[src/rtl/alu_interface.sv]
// Serial front end for a combinational ALU: collects operand A, operand B and an
// op-code from a byte receiver, then returns the result byte and a flag byte.
module alu_interface #(
  parameter int NB_DATA    = 8,
  parameter int NB_OP_CODE = 6
) (
  input  logic                  i_clock,
  input  logic                  i_reset,
  input  logic [NB_DATA-1:0]    i_rx_data,
  input  logic                  i_rx_done,
  input  logic                  i_tx_done,
  input  logic [NB_DATA-1:0]    i_alu_result,
  input  logic                  i_alu_zero,
  input  logic                  i_alu_carry,
  output logic [NB_DATA-1:0]    o_data_a,
  output logic [NB_DATA-1:0]    o_data_b,
  output logic [NB_OP_CODE-1:0] o_op_code,
  output logic [NB_DATA-1:0]    o_tx_data,
  output logic                  o_tx_start,
  output logic                  o_busy,
  output logic [2:0]            o_state
);

  // Handshake: i_rx_done and i_tx_done are single-cycle strobes that only count
  // in the states waiting for them; o_tx_start is a single-cycle strobe and
  // o_tx_data is stable from that cycle until the next strobe.
  typedef enum logic [2:0] {
    GET_A    = 3'd0,
    GET_B    = 3'd1,
    GET_OP   = 3'd2,
    EXEC     = 3'd3,
    SEND_RES = 3'd4,
    WAIT_RES = 3'd5,
    SEND_FLG = 3'd6,
    WAIT_FLG = 3'd7
  } state_t;

  state_t             state;
  logic [NB_DATA-1:0] result_q;
  logic [1:0]         flags_q;   // {carry, zero}

  assign o_busy  = (state != GET_A);
  assign o_state = state;

  always_ff @(posedge i_clock) begin
    if (i_reset) begin
      state      <= GET_A;
      o_data_a   <= '0;
      o_data_b   <= '0;
      o_op_code  <= '0;
      o_tx_data  <= '0;
      o_tx_start <= 1'b0;
      result_q   <= '0;
      flags_q    <= '0;
    end else begin
      o_tx_start <= 1'b0;
      case (state)
        GET_A: begin
          if (i_rx_done) begin
            o_data_a <= i_rx_data;
            state    <= GET_B;
          end
        end
        GET_B: begin
          if (i_rx_done) begin
            o_data_b <= i_rx_data;
            state    <= GET_OP;
          end
        end
        GET_OP: begin
          if (i_rx_done) begin
            o_op_code <= i_rx_data[NB_OP_CODE-1:0];
            state     <= EXEC;
          end
        end
        EXEC: begin
          // Operands and op-code have been stable for a full cycle here.
          result_q <= i_alu_result;
          flags_q  <= {i_alu_carry, i_alu_zero};
          state    <= SEND_RES;
        end
        SEND_RES: begin
          o_tx_data  <= result_q;
          o_tx_start <= 1'b1;
          state      <= WAIT_RES;
        end
        WAIT_RES: begin
          if (i_tx_done) state <= SEND_FLG;
        end
        SEND_FLG: begin
          o_tx_data  <= {{(NB_DATA-2){1'b0}}, flags_q};
          o_tx_start <= 1'b1;
          state      <= WAIT_FLG;
        end
        WAIT_FLG: begin
          if (i_tx_done) state <= GET_A;
        end
        default: state <= GET_A;
      endcase
    end
  end

endmodule

[config.mk]
export PLATFORM = asap7
export DESIGN_NAME = alu_interface
export DESIGN_NICKNAME = d
export VERILOG_FILES = /design/src/rtl/alu_interface.sv
export SDC_FILE = /design/constraint.sdc
export NUM_CORES = 1
export LEC_CHECK = 0
export ABC_AREA = 1
export BUFFER_PORTS_ARGS = -buffer_cell BUFx2_ASAP7_75t_R
export CAP_MARGIN = 20
export CORE_AREA = 1 1 11.3 11.5
export CORNER = TC
export DETAILED_ROUTE_END_ITERATION = 7
export DIE_AREA = 0 0 12.3 12.5
export SLEW_MARGIN = 40
export SYNTH_ARGS = -nofsm -noshare
export SYNTH_HDL_FRONTEND = slang
export SYNTH_SLANG_ARGS = --single-unit
[constraint.sdc]
# times in ps, capacitances in fF
create_clock -name i_clock -period 280 [get_ports i_clock]
set_input_delay 0 -clock i_clock [delete_from_list [all_inputs] [get_ports i_clock]]
set_output_delay 0 -clock i_clock [all_outputs]
set_load 3 [all_outputs]
======== Yosys cells after proc, flatten, opt, wreduce, memory -nomap -nowiden ========
Cells that the tools add are included.
storage, ports and cells
  register bits ........................... 44
  bits of input ports ..................... 22
  output and inout port bits .............. 35
cells by class
  equal/unequal tests ..................... 12
  multiplexer cells ....................... 8
  reductions and logical operators ........ 8
operator list
  operator                                       number
  one-hot mux 3 bit (8 select lines)             1
  one-hot mux 8 bit (2 select lines)             1
  2-to-1 mux 3 bit                               5
  == test 3 bit, second input constant           4
  != test 2 bit, second input constant           5
  == test 3 x 2 -> 1 bit, second input constant  2
  AND reduction 2 bit                            3
  AND reduction 5 bit                            1
  == test 3 x 1 -> 1 bit, second input constant  1
  zero test 3 bit                                1
  nonzero test 3 bit                             1
  nonzero test 2 bit                             1
  OR reduction 2 bit                             1
  2-to-1 mux 1 bit                               1

======== Depth between registers and ports, before layout ========
Gate-level depths: netlist of run 1.
  depth in word-level cells ............... 3
  gate-level depth with buffers ........... 6
  depth with buffers taken out ............ 5

======== Worst setup path after synthesis of run 1 ========
OpenSTA, ideal clock, no wires.
  path kind ............................... reg-to-reg
  start point ............................. register state[0] (netlist: o_state[0])
  end point ............................... register o_data_a[6]
  library setup time ...................... 18.4 ps
  data arrival time ....................... 189.3 ps
  data required time ...................... 261.6 ps
  setup slack ............................. 72.4 ps
  cell stages (with the launch flop) ...... 7
  path buffers ............................ 2
  cells stage by stage .................... DFFHQNx1 -> BUFx10 -> NAND2x2 -> NOR2x2 -> BUFx6f -> AOI21x1 -> OA21x2
on the way
  cells in the longest elaborated chain, start to end .. 2
ends and longest elaborated chain
  what                                  line  source
  start, declared                       38    state_t state;
  start signal, assigned                47    state <= GET_A;
  start signal, assigned                61    state <= GET_B;
  start signal, assigned                67    state <= GET_OP;
  zero test 3 bit                       57    case (state)
  AND reduction 2 bit (no source line)  -
  end signal, assigned                  60    o_data_a <= i_rx_data;
  end, declared                         15    output logic [NB_DATA-1:0] o_data_a,
No other way between the ends.
A chain may end at the register's enable or synchronous reset.

======== Worst setup path after layout of run 1 ========
  start point ............................. register state[1] (netlist: o_state[1])
  end point ............................... register state[0] (netlist: o_state[0])
on the way
  cells in the longest elaborated chain, start to end .. 3
ends and longest elaborated chain
  what                                   line
  == test 3 bit (tied with other cells)  57
  != test 2 bit (no source line)         -
  AND reduction 5 bit (no source line)   -
Parallel ways exist; a longest one is shown, timed or not.

==> summary.txt, run 1 <==
Run status - finished clean
Max Slew Vio Count - 0
Clk buf depth - 2
Total track usage - 5.194%
Core ar. - 105.3 sq um
Final Non-Filler Cells - 420
Tcrit/Tclk final - 93.58%
DRC errors left - 0
Yosys top cell by area - DFFHQNx1
CTS tree - done
First-pass DRT Iterations - 2
Mapped Nets - 270
Worst hold endpoint - result_q[0]
Post-CTS setup buffer count - 0
CTS Buf Count - 5
Vias in the first global route - 2,280
Area grow syn2layout - 30.94%
M4 wire len - 66 microns
Worst reg-to-reg path cell count - 7
Top cell type's share of synthesized area - 41.83%
Fillers - 552
Final setup fails - 0
Top post-synthesis cells by area - DFFHQNx1 42%, OA21x2 16%, AOI21x1 8.0%
Peak Freq - 3816 MHz
Unrepaired setup endpoints after global routing - false
Netlist cell types - 22
Final antenna diode count - 0
Die Span Y - 12.50 microns
Internal reg-to-reg setup slack - 18 ps
Largest fanout on the critical path - 10
CP Class - reg2reg
Routed wire length - 627 microns
Max Used Layer - M5
Hold Crit Start - i_alu_result[0]
Post-detail-place hpwl - 467.8 microns
Reg2reg end - o_state[0]
Initial DRC Count - 38
Drt wl/cell - 1.493 microns
Clock-pin slew on the worst setup and hold paths - 44 ps
Reg-to-Reg Start - o_state[1]
Total grt overflow - 0
Critical-path cell list - NOR2x1 -> BUFx3 -> OAI21x1 -> NAND3x1 -> BUFx2 -> AOI21x1 -> BUFx2
Buf/Inv on CP - 3
Cell count after synthesis - 248
Static Leak - 0.03806 uW
Vias per cell - 5.479
Slowest CP cell - DFFHQNx1
Clk sinks - 44
CP max stage delay - 102 ps
Syn_area_per_cell - 0.1237 sq um
Cts repair resizes - 0
Root buffer cell - BUFx2
Yosys reg bits - 44
Cell depth of the worst setup path - 7
Top delay family on crit path - flip-flops
Die area - 153.8 sq um
Largest net degree at the start of global routing - 24
First-pass GRT wire length - 1029 microns
Final Skew - 5.841 ps
Setup crit end kind - flop
Post-route ant nets - 0
Final Wtd Congestion - 0.5108
Setup crit start kind - flop
Hold path cells - 6
Initial Util - 29.14%
Pwr Density - 15,050 mW/mm^2
Top Ports - 57
H-tree Lvls - 2
Via count - 2,301
Row count - 38
Max-Cap Viols - 0
Fin crit period - 262.0 ps
Worst hold path type - in2reg
Final net count - 365
Synth Warn # - 1
Final Hold Vio Count - 0
Fraction of layout cells with a size suffix above 1 - 49.42%
CP most frequent cell - BUFx2
WL M2 - 259 microns
Worst Tran Pin Value - 162.8 ps
Max_slew headroom - 49.13%
I/O Buffers - 56
M3 wire length - 283 microns
Worst Path Arrival - 308 ps
Fin Setup TNS - 0 ps
Register area share after synthesis - 41.83%
WP data required - 326 ps
Peak VDD IR - 4.753 mV
Placed Cells - 369
Synthesized area - 30.68 sq um
Die W - 12.30 microns
Clock latency on the worst-skew pair - 56 ps
==> synthesized netlist by cell type <==
cell type,count
BUFx10,1
XOR2x2,1
BUFx6f,2
NOR2x1,14
OR3x1,6
OAI21x1,4
AOI21x1,21
BUFx4f,1
NOR2x2,1
BUFx2,7
INVx2,4
AND2x2,2
NAND2x1,12
INVx1,47
DFFHQNx1,44
BUFx12f,1
BUFx3,3
NAND2x2,2
OA21x2,49
AND3x1,22
AO21x1,2
NAND3x1,2
==> power by group <==
| part | leakage, uW | total [uW] | internal, uW | switching, uW |
|---|---|---|---|---|
| clock | 0.00191 | 160 | 95.3 | 64.7 |
| combinational | 0.0264 | 205 | 81.9 | 123 |
| sequential | 0.00973 | 240 | 223 | 16.7 |
==> layout make-up <==
cell class,count,area [sq um],area share (%)
Clock buffer,8,1.356,3.376
Inverter,51,2.289,5.699
Multi-Input combinational cell,138,13.91,34.63
Sequential cell,44,12.83,31.94
Timing Repair Buffer,103,7.567,18.84
Tap cell,76,2.216,5.517
==> cell usage in the layout, fill, tap and decap left out <==
master	instances
BUFx2	104
OA21x2	49
INVx1	47
DFFHQNx1	44
AND3x1	22
AOI21x1	21
NOR2x1	14
NAND2x1	12
OR3x1	6
INVx2	4
OAI21x1	4
BUFx3	4
NAND2x2	2
AND2x2	2
AO21x1	2
NAND3x1	2
BUFx24	2
XOR2x2	1
NOR2x2	1
BUFx4f	1
==> metrics by stage <==
step | setup WS [ps] | area, sq um | hold WS, ps | utilization, % | total power, uW
after floorplan | 72.37 | 30.68 | 19.21 | - | 412.4
after global placement | 38.83 | 35.68 | 39.03 | 33.89 | 442.4
after detailed placement | 32.13 | 35.68 | 39.40 | 33.89 | 443.1
after CTS | 17.27 | 40.17 | 3.063 | 38.16 | 607.7
after global routing | 5.111 | 40.17 | 1.814 | 38.16 | 623.6
final | 17.97 | 40.17 | 2.472 | 38.16 | 604.6
==> tightest hold or removal path: stages <==
cell and delay, ps:
BUFx2 15, BUFx2 17, BUFx2 17, INVx1 8, AOI21x1 9, OA21x2 16
==> registers in the layout, indices dropped and copies added (netlist names) <==
name	count
o_state	3
flags_q	2
result_q	8
o_tx_data	8
o_tx_start	1
o_op_code	6
o_data_a	8
o_data_b	8
==> per-layer routing <==
layer | GRT usage (%) | up-vias
M1 | - | 973
M2 | 11.59 | 1208
M3 | 9.870 | 93
M4 | 2.775 | 27
M5 | 1.156 | 0
M6 | 0 | 0
M7 | 0 | -
==> how the worst max path moves through the flow <==
stage | slack (ps) | start | end
6_report | 18 | o_state[1] | o_state[0]
5_1_grt | 5 | o_state[1] | o_state[0]
4_1_cts | 17 | o_state[1] | o_state[0]
3_5_place_dp | 32 | o_state[1] | o_data_a[4]
3_3_place_gp | 39 | o_state[1] | o_data_a[3]
2_1_floorplan | 72 | o_state[0] | o_data_a[6]
==> what timing repair did <==
| item | CTS | global route |
|---|---|---|
| hold buffers | 43 | 0 |
| hold endpoints to repair | 41 | 0 |
| endpoints found under the setup margin | 0 | 0 |
==> logic make-up (layout without fill, tap and decap cells) <==
group,after synthesis,in the layout,share of synthesized area [%]
compound gates,76,76,26.38
xor+xnor,1,1,0.5228
buf+inv,66,162,12.83
flops,44,44,41.83
simple gates,61,61,18.44
Power figures use the tool's default switching activity.
==> run 2, diff against run 1 <==
==> constraint.sdc (replaced) <==
# times in ps, capacitances in fF
create_clock -name i_clock -period 270 [get_ports i_clock]
set_input_delay 0 -clock i_clock [delete_from_list [all_inputs] [get_ports i_clock]]
set_output_delay 0 -clock i_clock [all_outputs]
set_load 3 [all_outputs]
==> run 2 against run 1 <==
  * Cell area is 1.3% lower
  * Sequential cell count stayed put
  * Count of clock-buffer cells in the layout stayed put
  * Sequential power is 3% higher
  * Clock skew is 0.17 ps lower
  * Combinational power is 3% higher
  * Critical endpoint is now o_busy
  * Largest power group unchanged
==> summary.txt, run 2 (synthesized netlist as in run 1, its figures left out) <==
Initial DRC Count - 9 (-76%)
Fin crit period - 244.7 ps
Initial Util - 29.14% (unchanged)
Setup crit end kind - output port
Final setup fails - 0 (unchanged)
Dpl ws - 23.86 ps (-8.269 ps)
Clock-pin slew on the worst setup and hold paths - 43 ps (about the same)
Final Skew - 5.672 ps (-0.1683 ps)
Core ar. - 105.3 sq um (unchanged)
Via count - 2,290 (-0.48%)
M3 wire length - 276 microns (-2.5%)
Vias per cell - 5.465 (-0.24%)
DRC errors left - 0 (unchanged)
Die area - 153.8 sq um (unchanged)
Static Leak - 0.03720 uW (-2.3%)
Tcrit/Tclk final - 90.63%
CTS tree - done
I/O Buffers - 56 (unchanged)
Final Wtd Congestion - 0.5093 (-0.29%)
Final net count - 364 (-0.27%)
Final antenna diode count - 0 (unchanged)
Run status - finished clean
Largest net degree at the start of global routing - 24 (unchanged)
Final Hold Vio Count - 0 (unchanged)
First-pass GRT wire length - 1014 microns (-1.5%)
Vias in the first global route - 2,267 (-0.57%)
Max-Cap Viols - 0 (unchanged)
Pwr Density - 14,640 mW/mm^2 (-2.8%)
H-tree Lvls - 2 (unchanged)
Post-CTS setup buffer count - 0 (unchanged)
Die Span Y - 12.50 microns (unchanged)
Row count - 38 (unchanged)
Final core utilization - 37.67% (-0.48 points)
Max_slew headroom - 48.10% (-1.0 points)
Max Slew Vio Count - 0 (unchanged)
Unrepaired setup endpoints after global routing - false
WP data required - 270 ps (-56 ps)
Layout Cell Area excl Fill - 39.66 sq um (-1.3%)
Placed Cells - 370 (+0.27%)
Clk buf depth - 2 (unchanged)
Clock latency on the worst-skew pair - 55 ps (about the same)
Routed wire length - 612 microns (-2.4%)
CP Class - reg2out
Total grt overflow - 0 (unchanged)
Fraction of layout cells with a size suffix above 1 - 49.56% (+0.14 points)
Clk sinks - 44 (unchanged)
Worst hold path type - in2reg
Die W - 12.30 microns (unchanged)
Fin Setup TNS - 0 ps (unchanged)
Final WS setup - 25.29 ps (+7.317 ps)
Peak Freq - 4086 MHz
Setup crit start kind - flop
Peak VDD IR - 3.336 mV (-30%)
Worst Tran Pin Value - 166.1 ps (+3.306 ps)
Commonest non-fill, non-tap cell in the layout - BUFx2
Post-route ant nets - 0 (unchanged)
Most frequent cells in the layout - 102 x BUFx2, 49 x OA21x2, 47 x INVx1, 43 x DFFHQNx1, 22 x AND3x1
WL M2 - 244 microns (-5.8%)
Total track usage - 5.074% (-0.12 points)
CTS Buf Count - 5 (unchanged)
Post-detail-place hpwl - 458.3 microns (-2.0%)
M4 wire len - 71 microns (+7.6%)
Drt wl/cell - 1.461 microns (-2.2%)
Worst Path Arrival - 245 ps (-63 ps)
Area grow syn2layout - 29.28%
Post-DP Area - 35.76 sq um (+0.24%)
Root buffer cell - BUFx2
Largest fanout on the critical path - 9 (-1)
Final Non-Filler Cells - 419 (-0.24%)
Top Ports - 57 (unchanged)
First-pass DRT Iterations - 4 (+2)
run 2: final timing paths:
path / to / slack [ps] / start / cells past startpoint
min: o_state[0] / 2 / i_tx_done / 5
max reg2reg: o_data_a[0] / 33 / o_state[1] / 4
max: o_busy / 25 / o_state[1] / 4
min reg2reg: o_tx_data[2] / 63 / result_q[2] / 2
run 2: where the power goes:
part | internal, uW | switching, uW | leakage [uW]
clock network | 56.6 | 64.0 | 0.00109
registers | 231 | 16.3 | 0.00978
logic | 84.2 | 128 | 0.0263
run 2: worst max-delay path, cell delays in order, from the launching register on:
cell	delay [ps]
DFFHQNx2	94
NAND2x2	39
INVx1	16
NAND2x1	13
BUFx2	26
run 2: area by class of cell:
class,count,area [sq um]
multi-input cells,138,13.91
inverters,51,2.289
repair buffers,102,7.509
clock buffers,8,0.8894
flip-flops and latches,44,12.85
fillers,540,65.61
well taps,76,2.216
run 2: layer usage:
layer | track usage (%) | vias up | share of wire (%)
M7 | 0 | - | 0
M3 | 9.646 | 100 | 45
M2 | 10.90 | 1193 | 40
M5 | 1.266 | 0 | 3.3
M1 | - | 971 | -
M6 | 0 | 0 | 0
M4 | 3.037 | 26 | 12
run 2: metrics by stage:
stage | hold WS [ps] | total power (uW)
detailed placement | 39.44 | 461.0
finish | 1.709 | 580.5
CTS | 1.540 | 584.9
global placement | 39.19 | 460.4
global route | 2.649 | 600.6
floorplan | 19.21 | 427.6
run 2: timing repair:
item,4_1_cts,5_1_grt
endpoints found under the hold margin,41,0
endpoints found under the setup margin,0,1
hold buffers,41,0
gates resized for setup,0,1
==> run 3, diff against run 2 <==
--- a/config.mk
+++ b/config.mk
@@ -12,6 +12,7 @@
 export CORNER = TC
 export DETAILED_ROUTE_END_ITERATION = 7
 export DIE_AREA = 0 0 12.3 12.5
+export REMOVE_ABC_BUFFERS = 1
 export SLEW_MARGIN = 40
 export SYNTH_ARGS = -nofsm -noshare
 export SYNTH_HDL_FRONTEND = slang
==> constraint.sdc (replaced) <==
# times in ps, capacitances in fF
create_clock -name i_clock -period 310 [get_ports i_clock]
set_input_delay 0 -clock i_clock [delete_from_list [all_inputs] [get_ports i_clock]]
set_output_delay 0 -clock i_clock [all_outputs]
set_load 3 [all_outputs]
==> run 3 against run 2 <==
  * Total power down 19%
  * Count of clock-buffer cells in the layout is 3 lower
  * Sequential power decreased by 12%
  * Critical endpoint is now o_state[1]
  * Cell area decreased by 0.88%
==> summary.txt, run 3 (synthesized netlist as in run 1, its figures left out) <==
CP Capture Point - o_state[1]
Cts repair resizes - 0 (unchanged)
Fraction of layout cells with a size suffix above 1 - 49.27% (-0.29 points)
Peak VDD IR - 2.621 mV (-21%)
Critical Path Start - o_state[0]
Final Hold Vio Count - 0 (unchanged)
DRC errors left - 0 (unchanged)
Clock-pin slew on the worst setup and hold paths - 39 ps (-4 ps)
Reg-to-Reg Start - o_state[0]
Worst Path Arrival - 309 ps (+64 ps)
First-pass GRT wire length - 1012 microns (-0.20%)
CTS tree - done
Row count - 38 (unchanged)
Worst Tran Pin Value - 161.2 ps (-4.925 ps)
Total grt overflow - 0 (unchanged)
Die area - 153.8 sq um (unchanged)
Die Span Y - 12.50 microns (unchanged)
Core ar. - 105.3 sq um (unchanged)
Post-detail-place hpwl - 450 microns (-1.8%)
Max_slew headroom - 49.64% (+1.5 points)
Fin crit period - 261.4 ps
Commonest non-fill, non-tap cell in the layout - BUFx2
Pwr Density - 12,020 mW/mm^2 (-18%)
Max Slew Vio Count - 0 (unchanged)
Final Wtd Congestion - 0.5356 (+5.2%)
Internal reg-to-reg setup slack - 49 ps (+16 ps)
Setup crit start kind - flop
Final antenna diode count - 0 (unchanged)
Via count - 2,293 (+0.13%)
Vias in the first global route - 2,288 (+0.93%)
Tcrit/Tclk final - 84.31%
Clk buf depth - 2 (unchanged)
Run status - finished clean
Area grow syn2layout - 28.14%
Clk sinks - 44 (unchanged)
Final setup fails - 0 (unchanged)
Clock latency on the worst-skew pair - 54 ps (about the same)
CTS Buf Count - 5 (unchanged)
Root buffer cell - BUFx2
I/O Buffers - 56 (unchanged)
Final net count - 365 (+0.27%)
Peak Freq - 3826 MHz
Drt wl/cell - 1.475 microns (+0.98%)
Setup crit end kind - flop
Worst hold path type - in2reg
CP Class - reg2reg
Total track usage - 5.084% (+0.011 points)
Largest fanout on the critical path - 9 (unchanged)
Initial Util - 29.14% (unchanged)
Routed wire length - 618 microns (+0.98%)
Largest net degree at the start of global routing - 24 (unchanged)
Vias per cell - 5.473 (+0.13%)
Worst reg-to-reg path cell count - 6 (+2)
Post-CTS setup buffer count - 0 (unchanged)
Static Leak - 0.03660 uW (-1.6%)
Top Ports - 57 (unchanged)
Most frequent cells in the layout - 105 x BUFx2, 49 x OA21x2, 47 x INVx1, 44 x DFFHQNx1, 22 x AND3x1
Fillers - 554 (+2.6%)
Max-Cap Viols - 0 (unchanged)
First-pass DRT Iterations - 3 (-1)
H-tree Lvls - 2 (unchanged)
Final core utilization - 37.34% (-0.33 points)
Post-route ant nets - 0 (unchanged)
Initial DRC Count - 38 (+29)
Fin Setup TNS - 0 ps (unchanged)
Reg2reg end - o_state[1]
Die W - 12.30 microns (unchanged)
Final Skew - 5.721 ps (+0.04846 ps)
Unrepaired setup endpoints after global routing - false
WP data required - 357 ps (+87 ps)
-- run 3: cell count changes in the layout (fill, tap and decap cells not counted), sizes merged --
cell | before | now
INV | 51 | 53
BUF | 110 | 108
-- run 3: per-layer routing --
metal / GRT usage, % / wire length [microns]
M2: 10.75 / 245
M3: 9.890 / 285
M4: 1.675 / 42
M5: 2.614 / 45
M6: 0 / 0
M7: 0 / 0
-- run 3: worst max-delay path: stages, from the launching register on --
cell	delay, ps
DFFHQNx1	96
INVx2	37
NAND2x1	37
NAND2x1	31
OAI21x1	17
AOI21x1	13
BUFx2	22
-- run 3: report_power, final --
group	switching [uW]	internal (uW)	total, uW
logic	109	72.7	182
registers	16.2	201	218
clock network	53.6	19.3	72.9
total	179	293	473
-- run 3: cell type report --
class,instances,area [sq um],share of cell area [%]
inverter,51,2.289,5.823
multi-input combinational,138,13.91,35.39
timing repair buffer,103,7.552,19.21
clock inverter,2,0.1458,0.3709
tap,76,2.216,5.638
clock buffer,5,0.3645,0.9273
sequential,44,12.83,32.64
-- run 3: metrics by stage --
| stage | setup WS [ps] | hold WS, ps | power [uW] | cell area, sq um | cells |
|---|---|---|---|---|---|
| after global placement | 62.96 | 38.96 | 397.8 | 35.59 | 368 |
| final | 48.63 | 6.745 | 472.6 | 39.31 | 419 |
| after CTS | 49.35 | 4.481 | 476.7 | 39.31 | 419 |
| after global routing | 37.51 | 5.005 | 491.5 | 39.31 | 419 |
| after detailed placement | 60.80 | 38.93 | 398.2 | 35.59 | 368 |
| after floorplan | 38.96 | -5.291 | 351.0 | 29.03 | 233 |
-- run 3: worst min path at each step --
stage	end	slack [ps]	cells after the start	start
2_1_floorplan	o_state[0]	-5	1	i_reset
3_3_place_gp	result_q[1]	39	4	i_alu_result[1]
3_5_place_dp	result_q[1]	39	4	i_alu_result[1]
4_1_cts	result_q[1]	4	6	i_alu_result[1]
5_1_grt	result_q[0]	5	6	i_alu_result[0]
6_report	result_q[1]	7	6	i_alu_result[1]
-- run 3: timing repair --
action                                  in CTS  in global routing
hold endpoints to repair                    41                  0
hold buffers                                44                  0
endpoints found under the setup margin       0                  0
